### src/rtl/regfile_write_queue.sv
// In-order write-back queue feeding the register file write port.
// Ports: clk/reset; wb_* handshake in; Write_* registered port out;
//        Read_register*/Bypass_* combinational lookup; wb_count occupancy.
module regfile_write_queue #(
  parameter int DEPTH = 4
) (
  input  logic                     clk,
  input  logic                     reset,
  input  logic                     wb_valid,
  output logic                     wb_ready,
  input  logic [4:0]               wb_reg,
  input  logic [31:0]              wb_data,
  input  logic                     rf_stall,
  output logic                     Write_enable,
  output logic [4:0]               Write_register,
  output logic [31:0]              Write_data,
  input  logic [4:0]               Read_register1,
  input  logic [4:0]               Read_register2,
  output logic                     Bypass_hit1,
  output logic [31:0]              Bypass_data1,
  output logic                     Bypass_hit2,
  output logic [31:0]              Bypass_data2,
  output logic [$clog2(DEPTH):0]   wb_count
);

  localparam int PW = $clog2(DEPTH);
  localparam int CW = PW + 1;

  logic [4:0]    reg_q [DEPTH];
  logic [31:0]   dat_q [DEPTH];
  logic [PW-1:0] head_q, head_d;
  logic [PW-1:0] tail_q, tail_d;
  logic [CW-1:0] cnt_q, cnt_d;
  logic          we_q, we_d;
  logic [4:0]    wr_q, wr_d;
  logic [31:0]   wd_q, wd_d;
  logic          push, pop;

  assign wb_ready       = (cnt_q < CW'(DEPTH));
  assign wb_count       = cnt_q;
  assign Write_enable   = we_q;
  assign Write_register = wr_q;
  assign Write_data     = wd_q;

  // Register 0 requests complete the handshake but never enter the queue.
  assign push = wb_valid && wb_ready && (wb_reg != 5'd0);
  assign pop  = (cnt_q != '0) && !rf_stall;

  always_comb begin
    head_d = head_q;
    tail_d = tail_q;
    cnt_d  = cnt_q;
    we_d   = 1'b0;
    wr_d   = wr_q;
    wd_d   = wd_q;
    if (pop) begin
      we_d   = 1'b1;
      wr_d   = reg_q[head_q];
      wd_d   = dat_q[head_q];
      head_d = head_q + 1'b1;
    end
    if (push) begin
      tail_d = tail_q + 1'b1;
    end
    case ({push, pop})
      2'b10:   cnt_d = cnt_q + 1'b1;
      2'b01:   cnt_d = cnt_q - 1'b1;
      default: cnt_d = cnt_q;
    endcase
  end

  always_ff @(posedge clk) begin
    if (reset) begin
      head_q <= '0;
      tail_q <= '0;
      cnt_q  <= '0;
      we_q   <= 1'b0;
      wr_q   <= '0;
      wd_q   <= '0;
    end else begin
      head_q <= head_d;
      tail_q <= tail_d;
      cnt_q  <= cnt_d;
      we_q   <= we_d;
      wr_q   <= wr_d;
      wd_q   <= wd_d;
    end
  end

  // Storage needs no reset: validity comes from the occupancy count.
  always_ff @(posedge clk) begin
    if (push) begin
      reg_q[tail_q] <= wb_reg;
      dat_q[tail_q] <= wb_data;
    end
  end

  // Scan oldest to youngest so the youngest match wins; the output
  // stage is the oldest pending write and is checked first.
  function automatic logic [32:0] lookup(input logic [4:0] a);
    logic          hit;
    logic [31:0]   d;
    logic [PW-1:0] idx;
    hit = 1'b0;
    d   = '0;
    if (we_q && (wr_q == a)) begin
      hit = 1'b1;
      d   = wd_q;
    end
    for (int i = 0; i < DEPTH; i++) begin
      idx = head_q + PW'(i);
      if ((CW'(i) < cnt_q) && (reg_q[idx] == a)) begin
        hit = 1'b1;
        d   = dat_q[idx];
      end
    end
    if (a == 5'd0) begin
      hit = 1'b0;
      d   = '0;
    end
    return {hit, d};
  endfunction

  always_comb begin
    {Bypass_hit1, Bypass_data1} = lookup(Read_register1);
    {Bypass_hit2, Bypass_data2} = lookup(Read_register2);
  end

endmodule

### config.mk
export PLATFORM = ihp-sg13g2
export DESIGN_NAME = regfile_write_queue
export DESIGN_NICKNAME = d
export VERILOG_FILES = /design/src/rtl/regfile_write_queue.sv
export SDC_FILE = /design/constraint.sdc
export NUM_CORES = 1
export LEC_CHECK = 0
export BUFFER_PORTS_ARGS = -buffer_cell sg13g2_buf_1
export CAP_MARGIN = 20
export CORE_MARGIN = 17
export CORE_UTILIZATION = 46
export CTS_BUF_LIST = sg13g2_buf_4
export DETAILED_ROUTE_END_ITERATION = 10
export PLACE_DENSITY_LB_ADDON = 0.12
export SLEW_MARGIN = 20
export SYNTH_ARGS = -nofsm -noshare
export SYNTH_HDL_FRONTEND = slang
export SYNTH_SLANG_ARGS = --single-unit
### constraint.sdc
create_clock -name clk -period 2.4 [get_ports clk]
set_clock_uncertainty 0.1 [all_clocks]
set_input_delay 0.24 -clock clk [delete_from_list [all_inputs] [get_ports clk]]
set_output_delay 0.24 -clock clk [all_outputs]
set_load 0.01 [all_outputs]
# After elaboration in Yosys (flattened, before gate mapping)
# Memories as Yosys holds them, arrays and structs flattened. A register that Yosys moved wholly into a read port is not among the register bits.
# Cells that the tools add are included.
# Widths: inputs -> output; s select.
dict set report word_totals {
  memories 2
  elab_cells 82
  ram_bits 148
  input_bits 51
  reg_bits 45
  out_inout_bits 108
}
dict set report classes {
  order_cmp 5
  addsub 6
  mux 32
  n_reduce_logical 19
  eq_ne 12
}
# name words word_bits read_ports rd_clocked_by_memory_dff wr line_no
set mem_list {}
lappend mem_list {dat_q 4 32 4 1 1 30} ;# logic [31:0] dat_q [DEPTH];
lappend mem_list {reg_q 4 5 4 1 1 29} ;# logic [4:0] reg_q [DEPTH];
# op n
set op_table {}
lappend op_table {{$mux 32} 12}
lappend op_table {{$eq 5x5->1} 10}
lappend op_table {{$mux 1} 15}
lappend op_table {{$logic_and 1x1->1} 13}
lappend op_table {{$logic_not 5->1} 2}
lappend op_table {{$mux 2} 4}
lappend op_table {{$lt 1x3->1 const A} 2}
lappend op_table {{$lt 2x3->1 const A} 2}
lappend op_table {{$pmux 3 s2} 1}
lappend op_table {{$reduce_bool 5->1} 1}
lappend op_table {{$add 2x1->2 const B} 2}
lappend op_table {{$add 2x2->2 const B} 2}
lappend op_table {{$add 3x1->3 const B} 1}
lappend op_table {{$lt 3x3->1 const B} 1}
lappend op_table {{$reduce_bool 3->1} 1}
lappend op_table {{$sub 3x1->3 const B} 1}
lappend op_table {{$eq 2x1->1 const B} 1}
lappend op_table {{$eq 2x2->1 const B} 1}
lappend op_table {{$reduce_bool 2->1} 1}
lappend op_table {{$logic_not 1->1} 1}

# Longest topological paths before layout
# Gate-level depths: netlist (run 1).
dict set report logic_depth {
  ltp_word 8
  depth_mapped 12
}

# Worst setup path before layout (run 1)
# OpenSTA, ideal clock, no wires.
dict set report synth_timing {
  path_type {reg-to-output}
  startpoint {register head_q[0]}
  endpoint {output port Bypass_data1[10]}
  t_required_ns 2.060
  t_arrival_ns 1.462
  path_stages_with_launch 12
  path_buffers 4
  slack_ns 0.598
  path_cell_list {dfrbpq_1 buf_16 mux4_1 or2_1 a221oi_1 and3_2 buf_8 nor2b_2 buf_8 buf_8 a221oi_1 o21ai_1}
}
dict set report synth_between {
  elab_chain_cells 8
}
# element line_no
set synth_rtl {}
lappend synth_rtl {{from (decl)} 31} ;# logic [PW-1:0] head_q, head_d;
lappend synth_rtl {{from (signal assigned)} 74} ;# head_q <= '0;
lappend synth_rtl {{from (signal assigned)} 81} ;# head_q <= head_d;
lappend synth_rtl {{$add 2x1->2} 111} ;# idx = head_q + PW'(i);
lappend synth_rtl {{$mem_v2 4x5} --}
lappend synth_rtl {{$eq 5x5->1} 112} ;# if ((CW'(i) < cnt_q) && (reg_q[idx] == a)) begin
lappend synth_rtl {{$logic_and 1x1->1} 112}
lappend synth_rtl {{$mux 32 (2 in series)} 112}
lappend synth_rtl {{$mux 32 *} 112}
lappend synth_rtl {{$mux 32 *} 117} ;# if (a == 5'd0) begin
lappend synth_rtl {{to (decl)} 20} ;# output logic [31:0] Bypass_data1,
# Mark *: on every way between the ends. The rest lies on a longest branch, timed or not.

==> results of run 1 <==
-- placed cells by master (no fill, tap or decap), types with 3 or more instances in the layout --
master | Yosys | routed
nor4_1 | 9 | 5
nand2b_1 | 3 | 3
dfrbpq_1 | 195 | 191
nand4_1 | 4 | 4
nand2_1 | 180 | 178
a22oi_1 | 65 | 65
xnor2_1 | 30 | 30
tiehi | 1 | 195
nor4_2 | 1 | 5
nor2b_2 | 2 | 3
a221oi_1 | 65 | 65
xor2_1 | 23 | 23
a21oi_1 | 41 | 39
o21ai_1 | 67 | 67
mux4_1 | 148 | 148
nor2_1 | 51 | 46
buf_2 | 58 | 119
buf_1 | 184 | 189
dlygate4sd3_1 | 0 | 38
or2_1 | 5 | 5
dfrbpq_2 | 0 | 4
buf_8 | 24 | 52
buf_4 | 21 | 77
nor2_2 | 1 | 6
nor3_2 | 2 | 5
inv_1 | 4 | 7
nand3_1 | 35 | 35
buf_16 | 11 | 8
mux2_1 | 154 | 154
nor3_1 | 6 | 3
-- flip-flops by register name, summed over array words and instances (netlist names), named ones only --
register	flops
Write_enable	1
tail_q	2
reg_q	20
wb_count	3
Write_data	32
head_q	2
dat_q	128
Write_register	5
-- metal layers --
metal	vias to the layer above	global-route usage [%]	wire length (um)	part of all wire, %
Metal1	5944	-	-	-
Metal5	-	0	49	0.077
Metal3	383	17.5	28700	45
Metal2	5609	25.9	32100	51
Metal4	3	0.348	2590	4.1
-- final cells by class --
type                            instances  area [sq um]
Multi-Input combinational cell        899         14400
Clock inverter                          3          16.3
Tie cell                              195          1420
Fill cell                            3124         26500
Inverter                                4          21.8
Sequential cell                       195          9560
Timing Repair Buffer                  434          5070
Clock buffer                           49           711
-- worst max-delay path: cells and delay by family (launching register included) --
family                    cells  cell delay [ns]
AOI/OAI and AO/OA             2             0.33
xor gates and xnor gates      1             0.09
buffers and inverters         5             0.49
DFF                           1             0.20
muxes                         1             0.28
and+or+nand+nor               3             0.38
-- path summary, 6_finish.rpt --
path	cells after the start	end	slack, ns
worst max-delay path	12	Bypass_data1[19]	-0.12
worst min register to register	2	Write_data[1]	0.23
worst max register to register	7	dat_q[1][23]	0.53
worst min-delay path	4	tail_q[0]	0.1
-- stage by stage --
| stage | worst slack (ns) | total power, mW | TNS (ns) | hold WS [ns] | instance area (sq um) |
|---|---|---|---|---|---|
| 3_5_place_dp | 0.0706 | 9.88 | 0 | 0.217 | 28100 |
| 5_1_grt | -0.254 | 12.2 | -12.64 | 0.0755 | 31200 |
| 4_1_cts | -0.160 | 11.6 | -5.68 | 0.0655 | 30700 |
| 6_report | -0.117 | 11.7 | -2.58 | 0.0963 | 31200 |
| 3_3_place_gp | 0.111 | 9.83 | 0 | 0.211 | 28100 |
| 2_1_floorplan | 0.598 | 9.34 | 0 | 0.224 | 28500 |
-- timing repair --
action | in CTS | in global routing
pin swaps | 94 | 38
resized for setup | 199 | 53
hold buffers | 38 | 0
setup buffers | 33 | 17
hold endpoints to repair | 146 | 0
setup endpoints to repair | 66 | 66
-- report_power, final --
| part | switching, mW | internal, mW | total, mW |
|---|---|---|---|
| clock network | 0.816 | 0.753 | 1.57 |
| registers | 0.817 | 5.68 | 6.50 |
| logic | 1.49 | 2.11 | 3.60 |
| total | 3.13 | 8.54 | 11.7 |
-- logic make-up (layout without fill, tap and decap cells) --
logic type	Yosys count	count (layout)	synth area share (%)
flops	195	195	35.3
other cells	1	195	0.0268
buf+inv	302	490	12.0
simple gates	305	305	8.92
xor+xnor	53	53	2.84
compound gates	239	239	9.76
mux	302	302	31.2
==> summary.md, run 1 <==
| Metric | Value |
|---|---|
| Detailed Routing Iterations Pass 1 | 4 |
| DRC viols | 0 |
| Share of cells above drive strength 1 | 16.0% |
| Seq/Total Area, Yosys | 35.3% |
| Final setup margin | -0.117 ns |
| Top cell by count, worst path | buf_8 |
| H-tree depth | 5 |
| Core ar. | 57,600 sq um |
| Die area | 76,500 sq um |
| Commonest cells post-synth | dfrbpq_1, buf_1, nand2_1, mux2_1, mux4_1 |
| CP Cell Sequence | buf_8 -> mux4_1 -> xnor2_1 -> nand4_1 -> nor3_2 -> buf_8 -> nor2_2 -> buf_8 -> buf_8 -> a221oi_1 -> o21ai_1 -> buf_2 |
| Nets@finish | 1,829 |
| CP max stage cell | mux4_1 |
| Synth Cell Area | 27,100 sq um |
| First-pass GRT wire length | 94,000 um |
| Final clock period utilization by the worst path | 105% |
| Count of clock tree sinks | 195 |
| Mapped Avg Cell Area | 19.4 sq um |
| Routed len/inst | 35.7 um |
| RSZ-0062 raised after global routing | true |
| Dominant cells by area after synthesis | dfrbpq_1, mux4_1, mux2_1 |
| Vias in the first global route | 12,200 |
| Worst Hold Class | primary input to flop |
| Tapcells | 0 |
| GPL Wtd Cong | 0.521 |
| TritonCTS Buffers | 49 |
| Gr usage total | 10.7% |
| Clk root buf | buf_4 |
| Largest net degree at the start of global routing | 17 |
| CTS tree | done |
| Crit path required time | 2.06 ns |
| Die X | 277 um |
| # IOs | 159 |
| CP startpoint kind | flop |
| IO Port Bufs | 158 |
| Failing checks | max-fanout violations, negative setup slack |
| Synth top area share | 35.3% |
| Slew HR | 79.9% |
| Maxcap violations | 0 |
| Antenna violations before repair | 0 |
| Critical Path Max Stage Delay | 0.28 ns |
| Worst setup EP type | output port |
| Routed Antenna Nets | 0 |
| Slew @ Worst Pin | 0.503 ns |
| FF+latch count, synth | 195 |
| Gr ovfl total | 0 |
| Primary FF master, synth | dfrbpq_1 |
| Post-layout min period | 2.52 ns |
| R2R Path Start | wb_count[2] |
| Unique masters post-synth | 33 |
| Peak Freq | 397 MHz |
| Detail-routed via count per cell | 6.71 |
| Chip Height | 277 um |
| Fin. Hold Viols | 0 |
| Top-count cell post-synth | dfrbpq_1 |
| WP data arrival | 2.18 ns |
| Max-fanout violation count | 1 |
| Crit path max fanout | 6 |
| VDD IR-drop max | 7.59 mV |
| Final setup viols | 61 |
| Vias | 11,900 |
| Status | finished with violations |
| P_leak | 1860 nW |
| Pins Over Slew Limit | 0 |
| Area grow syn2layout | 15.1% |
| Clk Latency, worst-skew pair | 0.41 ns |
| Starting Density | 47.0% |
| Placed insts | 1,639 |
| Final Core Density | 54.1% |
| Post-Layout Cell Count | 1,779 |
| Synth warnings | 1 |
| Cell taking the most area after synthesis | dfrbpq_1 |
| CTS Buffer Depth | 3 |
| Post-Route WL | 63,400 um |
| Pwr Density | 375 nW/um^2 |
| Hold Path Origin | wb_valid |
| DRT iter0 DRCs | 773 |
| Worst-path clk slew | 0.05 ns |
| Cell Rows | 63 |
| Post-Syn Instances | 1,397 |
| CP Class | flop to output port |
| Diodes inserted | 0 |
| Hpwl dp | 48,400 um |
(Power assumes the default switching activity.)
==> run 2, diff against run 1 <==
==> constraint.sdc (replaced) <==
create_clock -name clk -period 2.6 [get_ports clk]
set_clock_uncertainty 0.1 [all_clocks]
set_input_delay 0.26 -clock clk [delete_from_list [all_inputs] [get_ports clk]]
set_output_delay 0.26 -clock clk [all_outputs]
set_load 0.1 [all_outputs]
==> run 2 against run 1 <==
  * The flow still finishes with violations (max-fanout violations, negative setup slack)
  * Core utilization is 1.4 points higher
  * Power down 3.7%
  * Sequential power shrank 7.7%
  * Clock power down 6%
  * Worst hold slack got worse by 0.048 ns
  * Count of clock-buffer cells in the layout stayed put
  * Die area is the same
  * Critical path depth grew 1
  * Non-clock buffer count shrank 5
  * Final cell count is 0.28% lower
  * Wire length up 0.32%
  * Critical path type unchanged
  * Highest routed layer unchanged
==> summary.md, run 2 (synthesis gave the netlist of run 1 again) <==
| Metric | Value |
|---|---|
| Clk pwr share | 13.1% (was 13.5%) |
| TritonCTS Buffers | 49 (unchanged) |
| Place WS | 0.170 ns (was 0.0706 ns) |
| RSZ-0062 raised after global routing | true (unchanged) |
| Post-layout min period | 2.61 ns |
| Starting Density | 47.0% (unchanged) |
| Area grow syn2layout | 18.1% (was 15.1%) |
| Worst-path clk slew | 0.05 ns (about the same) |
| Chip Height | 277 um (unchanged) |
| VDD IR-drop max | 7.14 mV (was 7.59 mV) |
| Detailed Routing Iterations Pass 1 | 5 (was 4) |
| Post-Route WL | 63,600 um (was 63,400 um) |
| Worst Reg-to-Reg Cells | 6 (was 7) |
| Pins Over Slew Limit | 0 (unchanged) |
| Largest Register | dat_q (unchanged) |
| DRC viols | 0 (unchanged) |
| Vias in the first global route | 12,200 (about the same) |
| Hpwl dp | 48,800 um (was 48,400 um) |
| Clk Latency, worst-skew pair | 0.42 ns (was 0.41 ns) |
| Largest net degree at the start of global routing | 17 (unchanged) |
| P_sw | 3.33 mW (was 3.13 mW) |
| Pwr Density | 351 nW/um^2 (was 375 nW/um^2) |
| Die area | 76,500 sq um (unchanged) |
| Max-fanout violation count | 1 (unchanged) |
| Share of cells above drive strength 1 | 14.8% (was 16.0%) |
| Post-Layout Cell Count | 1,774 (was 1,779) |
| Final setup viols | 4 (was 61) |
| Gr ovfl total | 0 (unchanged) |
| Clk root buf | buf_4 (unchanged) |
| Antenna violations before repair | 0 (unchanged) |
| Diodes inserted | 0 (unchanged) |
| Peak Freq | 383 MHz |
| Crit path max fanout | 6 (unchanged) |
| Worst setup EP type | output port (unchanged) |
| Pint | 7.91 mW (was 8.54 mW) |
| H-tree depth | 5 (unchanged) |
| Most frequent cells in the layout | buf_1, tiehi, dfrbpq_1, nand2_1, mux2_1 (was tiehi, dfrbpq_1, buf_1, nand2_1, mux2_1) |
| DRT iter0 DRCs | 704 (was 773) |
| Gr usage total | 10.7% (about the same) |
| Cell Area, Placed | 29,100 sq um (was 28,100 sq um) |
| CTS tree | done (unchanged) |
| IO Port Bufs | 158 (unchanged) |
| CP startpoint kind | flop (unchanged) |
| Routed Antenna Nets | 0 (unchanged) |
| Switch share | 29.6% (was 26.8%) |
| CP Class | flop to output port (unchanged) |
| Final instance area | 32,000 sq um (was 31,200 sq um) |
| Vias | 11,900 (about the same) |
| Register area | 9560 sq um (unchanged) |
| Area of the multi-input gates | 14,400 sq um (about the same) |
| R2R Path Start | wb_count[2] (unchanged) |
| First-pass GRT wire length | 93,800 um (was 94,000 um) |
| Commonest non-fill, non-tap cell in the layout | buf_1 (was tiehi) |
| Maxcap violations | 0 (unchanged) |
| Fin. Hold Viols | 0 (unchanged) |
| GPL Wtd Cong | 0.532 (was 0.521) |
| Final setup margin | -0.0116 ns (was -0.117 ns) |
| Worst Hold Class | primary input to flop (unchanged) |
| Cell Rows | 63 (unchanged) |
| Placed insts | 1,643 (was 1,639) |
| Fill cells | 3,091 (was 3,124) |
| R2R setup slack | 0.81 ns (was 0.53 ns) |
| Comb power frac | 33.5% (was 30.8%) |
| # IOs | 159 (unchanged) |
| Slew HR | 81.2% (was 79.9%) |
| Setup crit end | Bypass_data2[0] (was Bypass_data1[19]) |
| R2R Path End | dat_q[0][9] (was dat_q[1][23]) |
| Tapcells | 0 (unchanged) |
| Slew @ Worst Pin | 0.471 ns (was 0.503 ns) |
| Detail-routed via count per cell | 6.69 (was 6.71) |
| Crit path required time | 2.24 ns (was 2.06 ns) |
| Count of clock tree sinks | 195 (unchanged) |
| P_leak | 1840 nW (was 1860 nW) |
| Nets@finish | 1,824 (was 1,829) |
| WP data arrival | 2.25 ns (was 2.18 ns) |
| Core ar. | 57,600 sq um (unchanged) |
| Routed len/inst | 35.9 um (was 35.7 um) |
| Die X | 277 um (unchanged) |
| Max reg flops | 128 (unchanged) |
| Failing checks | max-fanout violations, negative setup slack (unchanged) |
| Final clock period utilization by the worst path | 100% |
| Hold Path Origin | wb_reg[1] (was wb_valid) |
| CTS Buffer Depth | 3 (unchanged) |
| Status | finished with violations (unchanged) |
| Reg power frac | 53.4% (was 55.7%) |
## run 2: changes by cell type in the layout (fill, tap and decap cells not counted), sizes merged
cell / previous run / this run
buf: 445 / 442
dlygate4sd3: 38 / 36
## run 2: per-stage QoR
step	hold slack, ns	TNS, ns	total power [mW]	utilization [%]
finish	0.0478	-0.0304	11.2	55.5
global route	0.00116	-8.71	11.7	55.5
CTS	0.0180	-0.278	11.2	54.3
detailed placement	0.222	0	9.62	50.6
global placement	0.221	0	9.56	50.6
floorplan	0.250	0	9.04	-
## run 2: cell type report
class                   count  area share [%]
flip-flops and latches    195            29.9
clock buffers              49            2.22
repair buffers            429            18.4
inverters                   4          0.0681
tie cells                 195            4.43
clock inverters             3          0.0511
multi-input cells         899            44.9
## run 2: per-layer routing
metal | routed length (um) | global-route usage (%) | vias to the layer above
Metal2 | 32200 | 25.6 | 5587
Metal1 | - | - | 5943
Metal5 | 1 | 0 | -
Metal3 | 28900 | 17.5 | 336
Metal4 | 2480 | 0.568 | 2
## run 2: timing repair
item / in CTS / in global routing
hold buffers: 36 / 0
pin swaps: 53 / 85
gates resized for setup: 105 / 63
setup buffers: 27 / 18
endpoints found under the hold margin: 131 / 0
setup endpoints to repair: 66 / 66
## run 2: worst min path at each step
stage	to	slack, ns	cells after the start
3_5_place_dp	Write_data[17]	0.22	2
6_report	reg_q[1][1]	0.05	2
2_1_floorplan	tail_q[0]	0.25	3
3_3_place_gp	Write_data[27]	0.22	2
4_1_cts	reg_q[1][1]	0.02	2
5_1_grt	reg_q[1][1]	0.001	2
## run 2: power by group through the flow
stage / sequential (mW) / combinational [mW] / clock [mW]
2_1_floorplan: 5.65 / 3.38 / 0
3_3_place_gp: 6.00 / 3.56 / 0
3_5_place_dp: 6.05 / 3.58 / 0
4_1_cts: 5.99 / 3.70 / 1.49
5_1_grt: 6.12 / 3.99 / 1.61
6_report: 6.00 / 3.77 / 1.47
## run 2: critical path, stage by stage, from the launching register on
cell	delay, ns
dfrbpq_2	0.20
buf_8	0.09
mux4_1	0.27
buf_1	0.09
xnor2_1	0.08
nand4_1	0.13
nor3_2	0.13
buf_8	0.11
nor2_2	0.05
buf_8	0.11
buf_16	0.08
a221oi_1	0.16
o21ai_1	0.18
buf_8	0.15
==> run 3, diff against run 2 <==
--- a/config.mk
+++ b/config.mk
@@ -5,6 +5,7 @@
 export SDC_FILE = /design/constraint.sdc
 export NUM_CORES = 1
 export LEC_CHECK = 0
+export ABC_AREA = 0
 export BUFFER_PORTS_ARGS = -buffer_cell sg13g2_buf_1
 export CAP_MARGIN = 20
 export CORE_MARGIN = 17
@@ -12,7 +13,6 @@
 export CTS_BUF_LIST = sg13g2_buf_4
 export DETAILED_ROUTE_END_ITERATION = 10
 export PLACE_DENSITY_LB_ADDON = 0.12
-export SLEW_MARGIN = 20
 export SYNTH_ARGS = -nofsm -noshare
 export SYNTH_HDL_FRONTEND = slang
 export SYNTH_SLANG_ARGS = --single-unit
==> constraint.sdc (replaced) <==
create_clock -name clk -period 2.7 [get_ports clk]
set_clock_uncertainty 0.1 [all_clocks]
set_input_delay 0.27 -clock clk [delete_from_list [all_inputs] [get_ports clk]]
set_output_delay 0.27 -clock clk [all_outputs]
set_load 0.1 [all_outputs]
==> run 3 against run 2 <==
  * The flow finishes with violations (max-fanout violations)
  * Worst hold slack improved by 0.0056 ns
  * Flip-flop and latch count unchanged
  * Final area decreased by 0.80%
  * Via count about the same
  * Non-clock buffer count increased by 5
  * Final cell count increased by 0.28%
  * Critical endpoint is now Bypass_data1[30]
  * Highest routed layer unchanged
==> summary.md, run 3 (synthesis gave the netlist of run 1 again) <==
| Metric | Value |
|---|---|
| Status | finished with violations (unchanged) |
| Failing checks | max-fanout violations (was max-fanout violations, negative setup slack) |
| Worst Hold Class | primary input to flop (unchanged) |
| Share of cells above drive strength 1 | 14.6% (was 14.8%) |
| R2R setup slack | 0.87 ns (was 0.81 ns) |
| Chip Height | 277 um (unchanged) |
| Final setup viols | 0 (was 4) |
| CP max stage cell | o21ai_1 (was mux4_1) |
| Largest Register | dat_q (unchanged) |
| GPL Wtd Cong | 0.529 (was 0.532) |
| CP Cell Sequence | buf_8 -> mux2_2 -> mux2_1 -> a221oi_1 -> and3_2 -> nor2b_2 -> buf_8 -> buf_16 -> a221oi_1 -> o21ai_1 -> buf_8 (was buf_8 -> mux4_1 -> buf_1 -> xnor2_1 -> nand4_1 -> nor3_2 -> buf_8 -> nor2_2 -> buf_8 -> buf_16 -> a221oi_1 -> o21ai_1 -> buf_8) |
| Clk pwr share | 13.0% (was 13.1%) |
| Clk Latency, worst-skew pair | 0.41 ns (was 0.42 ns) |
| DRT iter0 DRCs | 734 (was 704) |
| Most frequent cells in the layout | buf_1, tiehi, dfrbpq_1, nand2_1, mux2_1 (unchanged) |
| Worst setup EP type | output port (unchanged) |
| Cell Area, Placed | 29,000 sq um (was 29,100 sq um) |
| Placed insts | 1,636 (was 1,643) |
| Hold Path Origin | wb_reg[4] (was wb_reg[1]) |
| Maxcap violations | 0 (unchanged) |
| Nets@finish | 1,829 (was 1,824) |
| CP Class | flop to output port (unchanged) |
| Gr ovfl total | 0 (unchanged) |
| Antenna violations before repair | 0 (unchanged) |
| Count of clock tree sinks | 195 (unchanged) |
| Crit path max fanout | 8 (was 6) |
| Pwr Density | 342 nW/um^2 (was 351 nW/um^2) |
| Fin. Hold Viols | 0 (unchanged) |
| Detailed Routing Iterations Pass 1 | 4 (was 5) |
| Starting Density | 47.0% (unchanged) |
| Area grow syn2layout | 17.1% (was 18.1%) |
| R2R Path End | Write_data[12] (was dat_q[0][9]) |
| Slew HR | 80.2% (was 81.2%) |
| RSZ-0062 raised after global routing | true (unchanged) |
| Slew @ Worst Pin | 0.496 ns (was 0.471 ns) |
| First-pass GRT wire length | 93,600 um (was 93,800 um) |
| Max reg flops | 128 (unchanged) |
| Min-Delay Endpoint | reg_q[1][4] (was reg_q[1][1]) |
| Cell Rows | 63 (unchanged) |
| Routed Antenna Nets | 0 (unchanged) |
| # IOs | 159 (unchanged) |
| VDD IR-drop max | 10.9 mV (was 7.14 mV) |
| Gr usage total | 10.6% (was 10.7%) |
| WP data arrival | 2.28 ns (was 2.25 ns) |
| Switch share | 29.5% (was 29.6%) |
| Final instance area | 31,700 sq um (was 32,000 sq um) |
| Worst hold path stage count | 2 (unchanged) |
| Pint | 7.64 mW (was 7.91 mW) |
| Die X | 277 um (unchanged) |
| P_leak | 1850 nW (was 1840 nW) |
| Comb power frac | 33.7% (was 33.5%) |
| Largest net degree at the start of global routing | 17 (unchanged) |
| Top cell by count, worst path | buf_8 (unchanged) |
| IO Port Bufs | 158 (unchanged) |
| DRC viols | 0 (unchanged) |
| Die area | 76,500 sq um (unchanged) |
| Place WS | 0.140 ns (was 0.170 ns) |
| Crit path required time | 2.33 ns (was 2.24 ns) |
| Worst Reg-to-Reg Cells | 6 (unchanged) |
| Clk root buf | buf_4 (unchanged) |
| Diodes inserted | 0 (unchanged) |
| Max-fanout violation count | 1 (unchanged) |
| Peak Freq | 378 MHz |
| P_sw | 3.20 mW (was 3.33 mW) |
| Hpwl dp | 48,800 um (about the same) |
| Vias | 11,900 (about the same) |
| Critical Path Max Stage Delay | 0.26 ns (was 0.27 ns) |
| TritonCTS Buffers | 49 (unchanged) |
| Post-Layout Cell Count | 1,779 (was 1,774) |
| CTS Buffer Depth | 3 (unchanged) |
| R2R Path Start | wb_count[2] (unchanged) |
| Commonest non-fill, non-tap cell in the layout | buf_1 (unchanged) |
| Vias in the first global route | 12,000 (was 12,200) |
| Core ar. | 57,600 sq um (unchanged) |
| CTS tree | done (unchanged) |
| CP startpoint kind | flop (unchanged) |
| Routed len/inst | 35.4 um (was 35.9 um) |
| H-tree depth | 5 (unchanged) |
| Tapcells | 0 (unchanged) |
| Detail-routed via count per cell | 6.68 (was 6.69) |
| Worst-path clk slew | 0.05 ns (about the same) |
| Final setup margin | 0.0532 ns (was -0.0116 ns) |
| Final clock period utilization by the worst path | 98.0% |
| Post-layout min period | 2.65 ns |
| Pins Over Slew Limit | 0 (unchanged) |
| Final Core Density | 55.1% (was 55.5%) |
| Post-Route WL | 63,000 um (was 63,600 um) |
| Reg power frac | 53.3% (was 53.4%) |
-- run 3: final cells by class --
cell class                      count  area (sq um)
Fill cell                        3075         25900
Clock buffer                       49           711
Tie cell                          195          1420
Sequential cell                   195          9560
Multi-Input combinational cell    899         14300
Clock inverter                      3          16.3
Inverter                            4          21.8
Timing Repair Buffer              434          5660
-- run 3: timing repair --
item,in CTS,in global routing
hold endpoints to repair,111,6
setup buffers,9,49
gates cloned,0,0
hold buffers,30,3
pin swaps,15,90
endpoints found under the setup margin,66,64
resized for setup,65,106
-- run 3: layer usage --
| layer | track usage (%) | vias to the layer above | routed length [um] |
|---|---|---|---|
| Metal5 | 0 | - | 52 |
| Metal4 | 0.298 | 5 | 2390 |
| Metal3 | 17.1 | 379 | 27900 |
| Metal2 | 26.2 | 5553 | 32700 |
| Metal1 | - | 5941 | - |
-- run 3: through the flow --
stage / power (mW) / hold WS [ns] / TNS [ns]
final: 10.8 / 0.0534 / 0
after global routing: 11.3 / 0.00299 / -3.53
after CTS: 10.7 / 0.00529 / -0.0184
after detailed placement: 9.26 / 0.221 / 0
after global placement: 9.19 / 0.215 / 0
after floorplan: 8.70 / 0.250 / 0
-- run 3: worst max path at each step --
stage,endpoint,depth (start not counted),start
3_5_place_dp,Bypass_data1[11],11,head_q[0]
2_1_floorplan,Bypass_data1[10],11,head_q[0]
6_report,Bypass_data1[30],11,head_q[0]
5_1_grt,Bypass_data1[28],11,flop
4_1_cts,Bypass_data2[8],11,head_q[1]
3_3_place_gp,Bypass_data1[11],11,head_q[0]
-- run 3: critical path, delay by kind of cell, from the launching register on --
kind            cells  cell delay [ns]
compound gates      3             0.47
mux                 2             0.34
simple gates        2             0.33
flops               1             0.24
buf+inv             4             0.48
-- run 3: power by group through the flow --
stage,Sequential (mW),Combinational (mW),Clock (mW)
floorplan,5.44,3.26,0
global placement,5.78,3.41,0
detailed placement,5.82,3.44,0
CTS,5.77,3.52,1.43
global route,5.88,3.88,1.55
finish,5.77,3.66,1.41
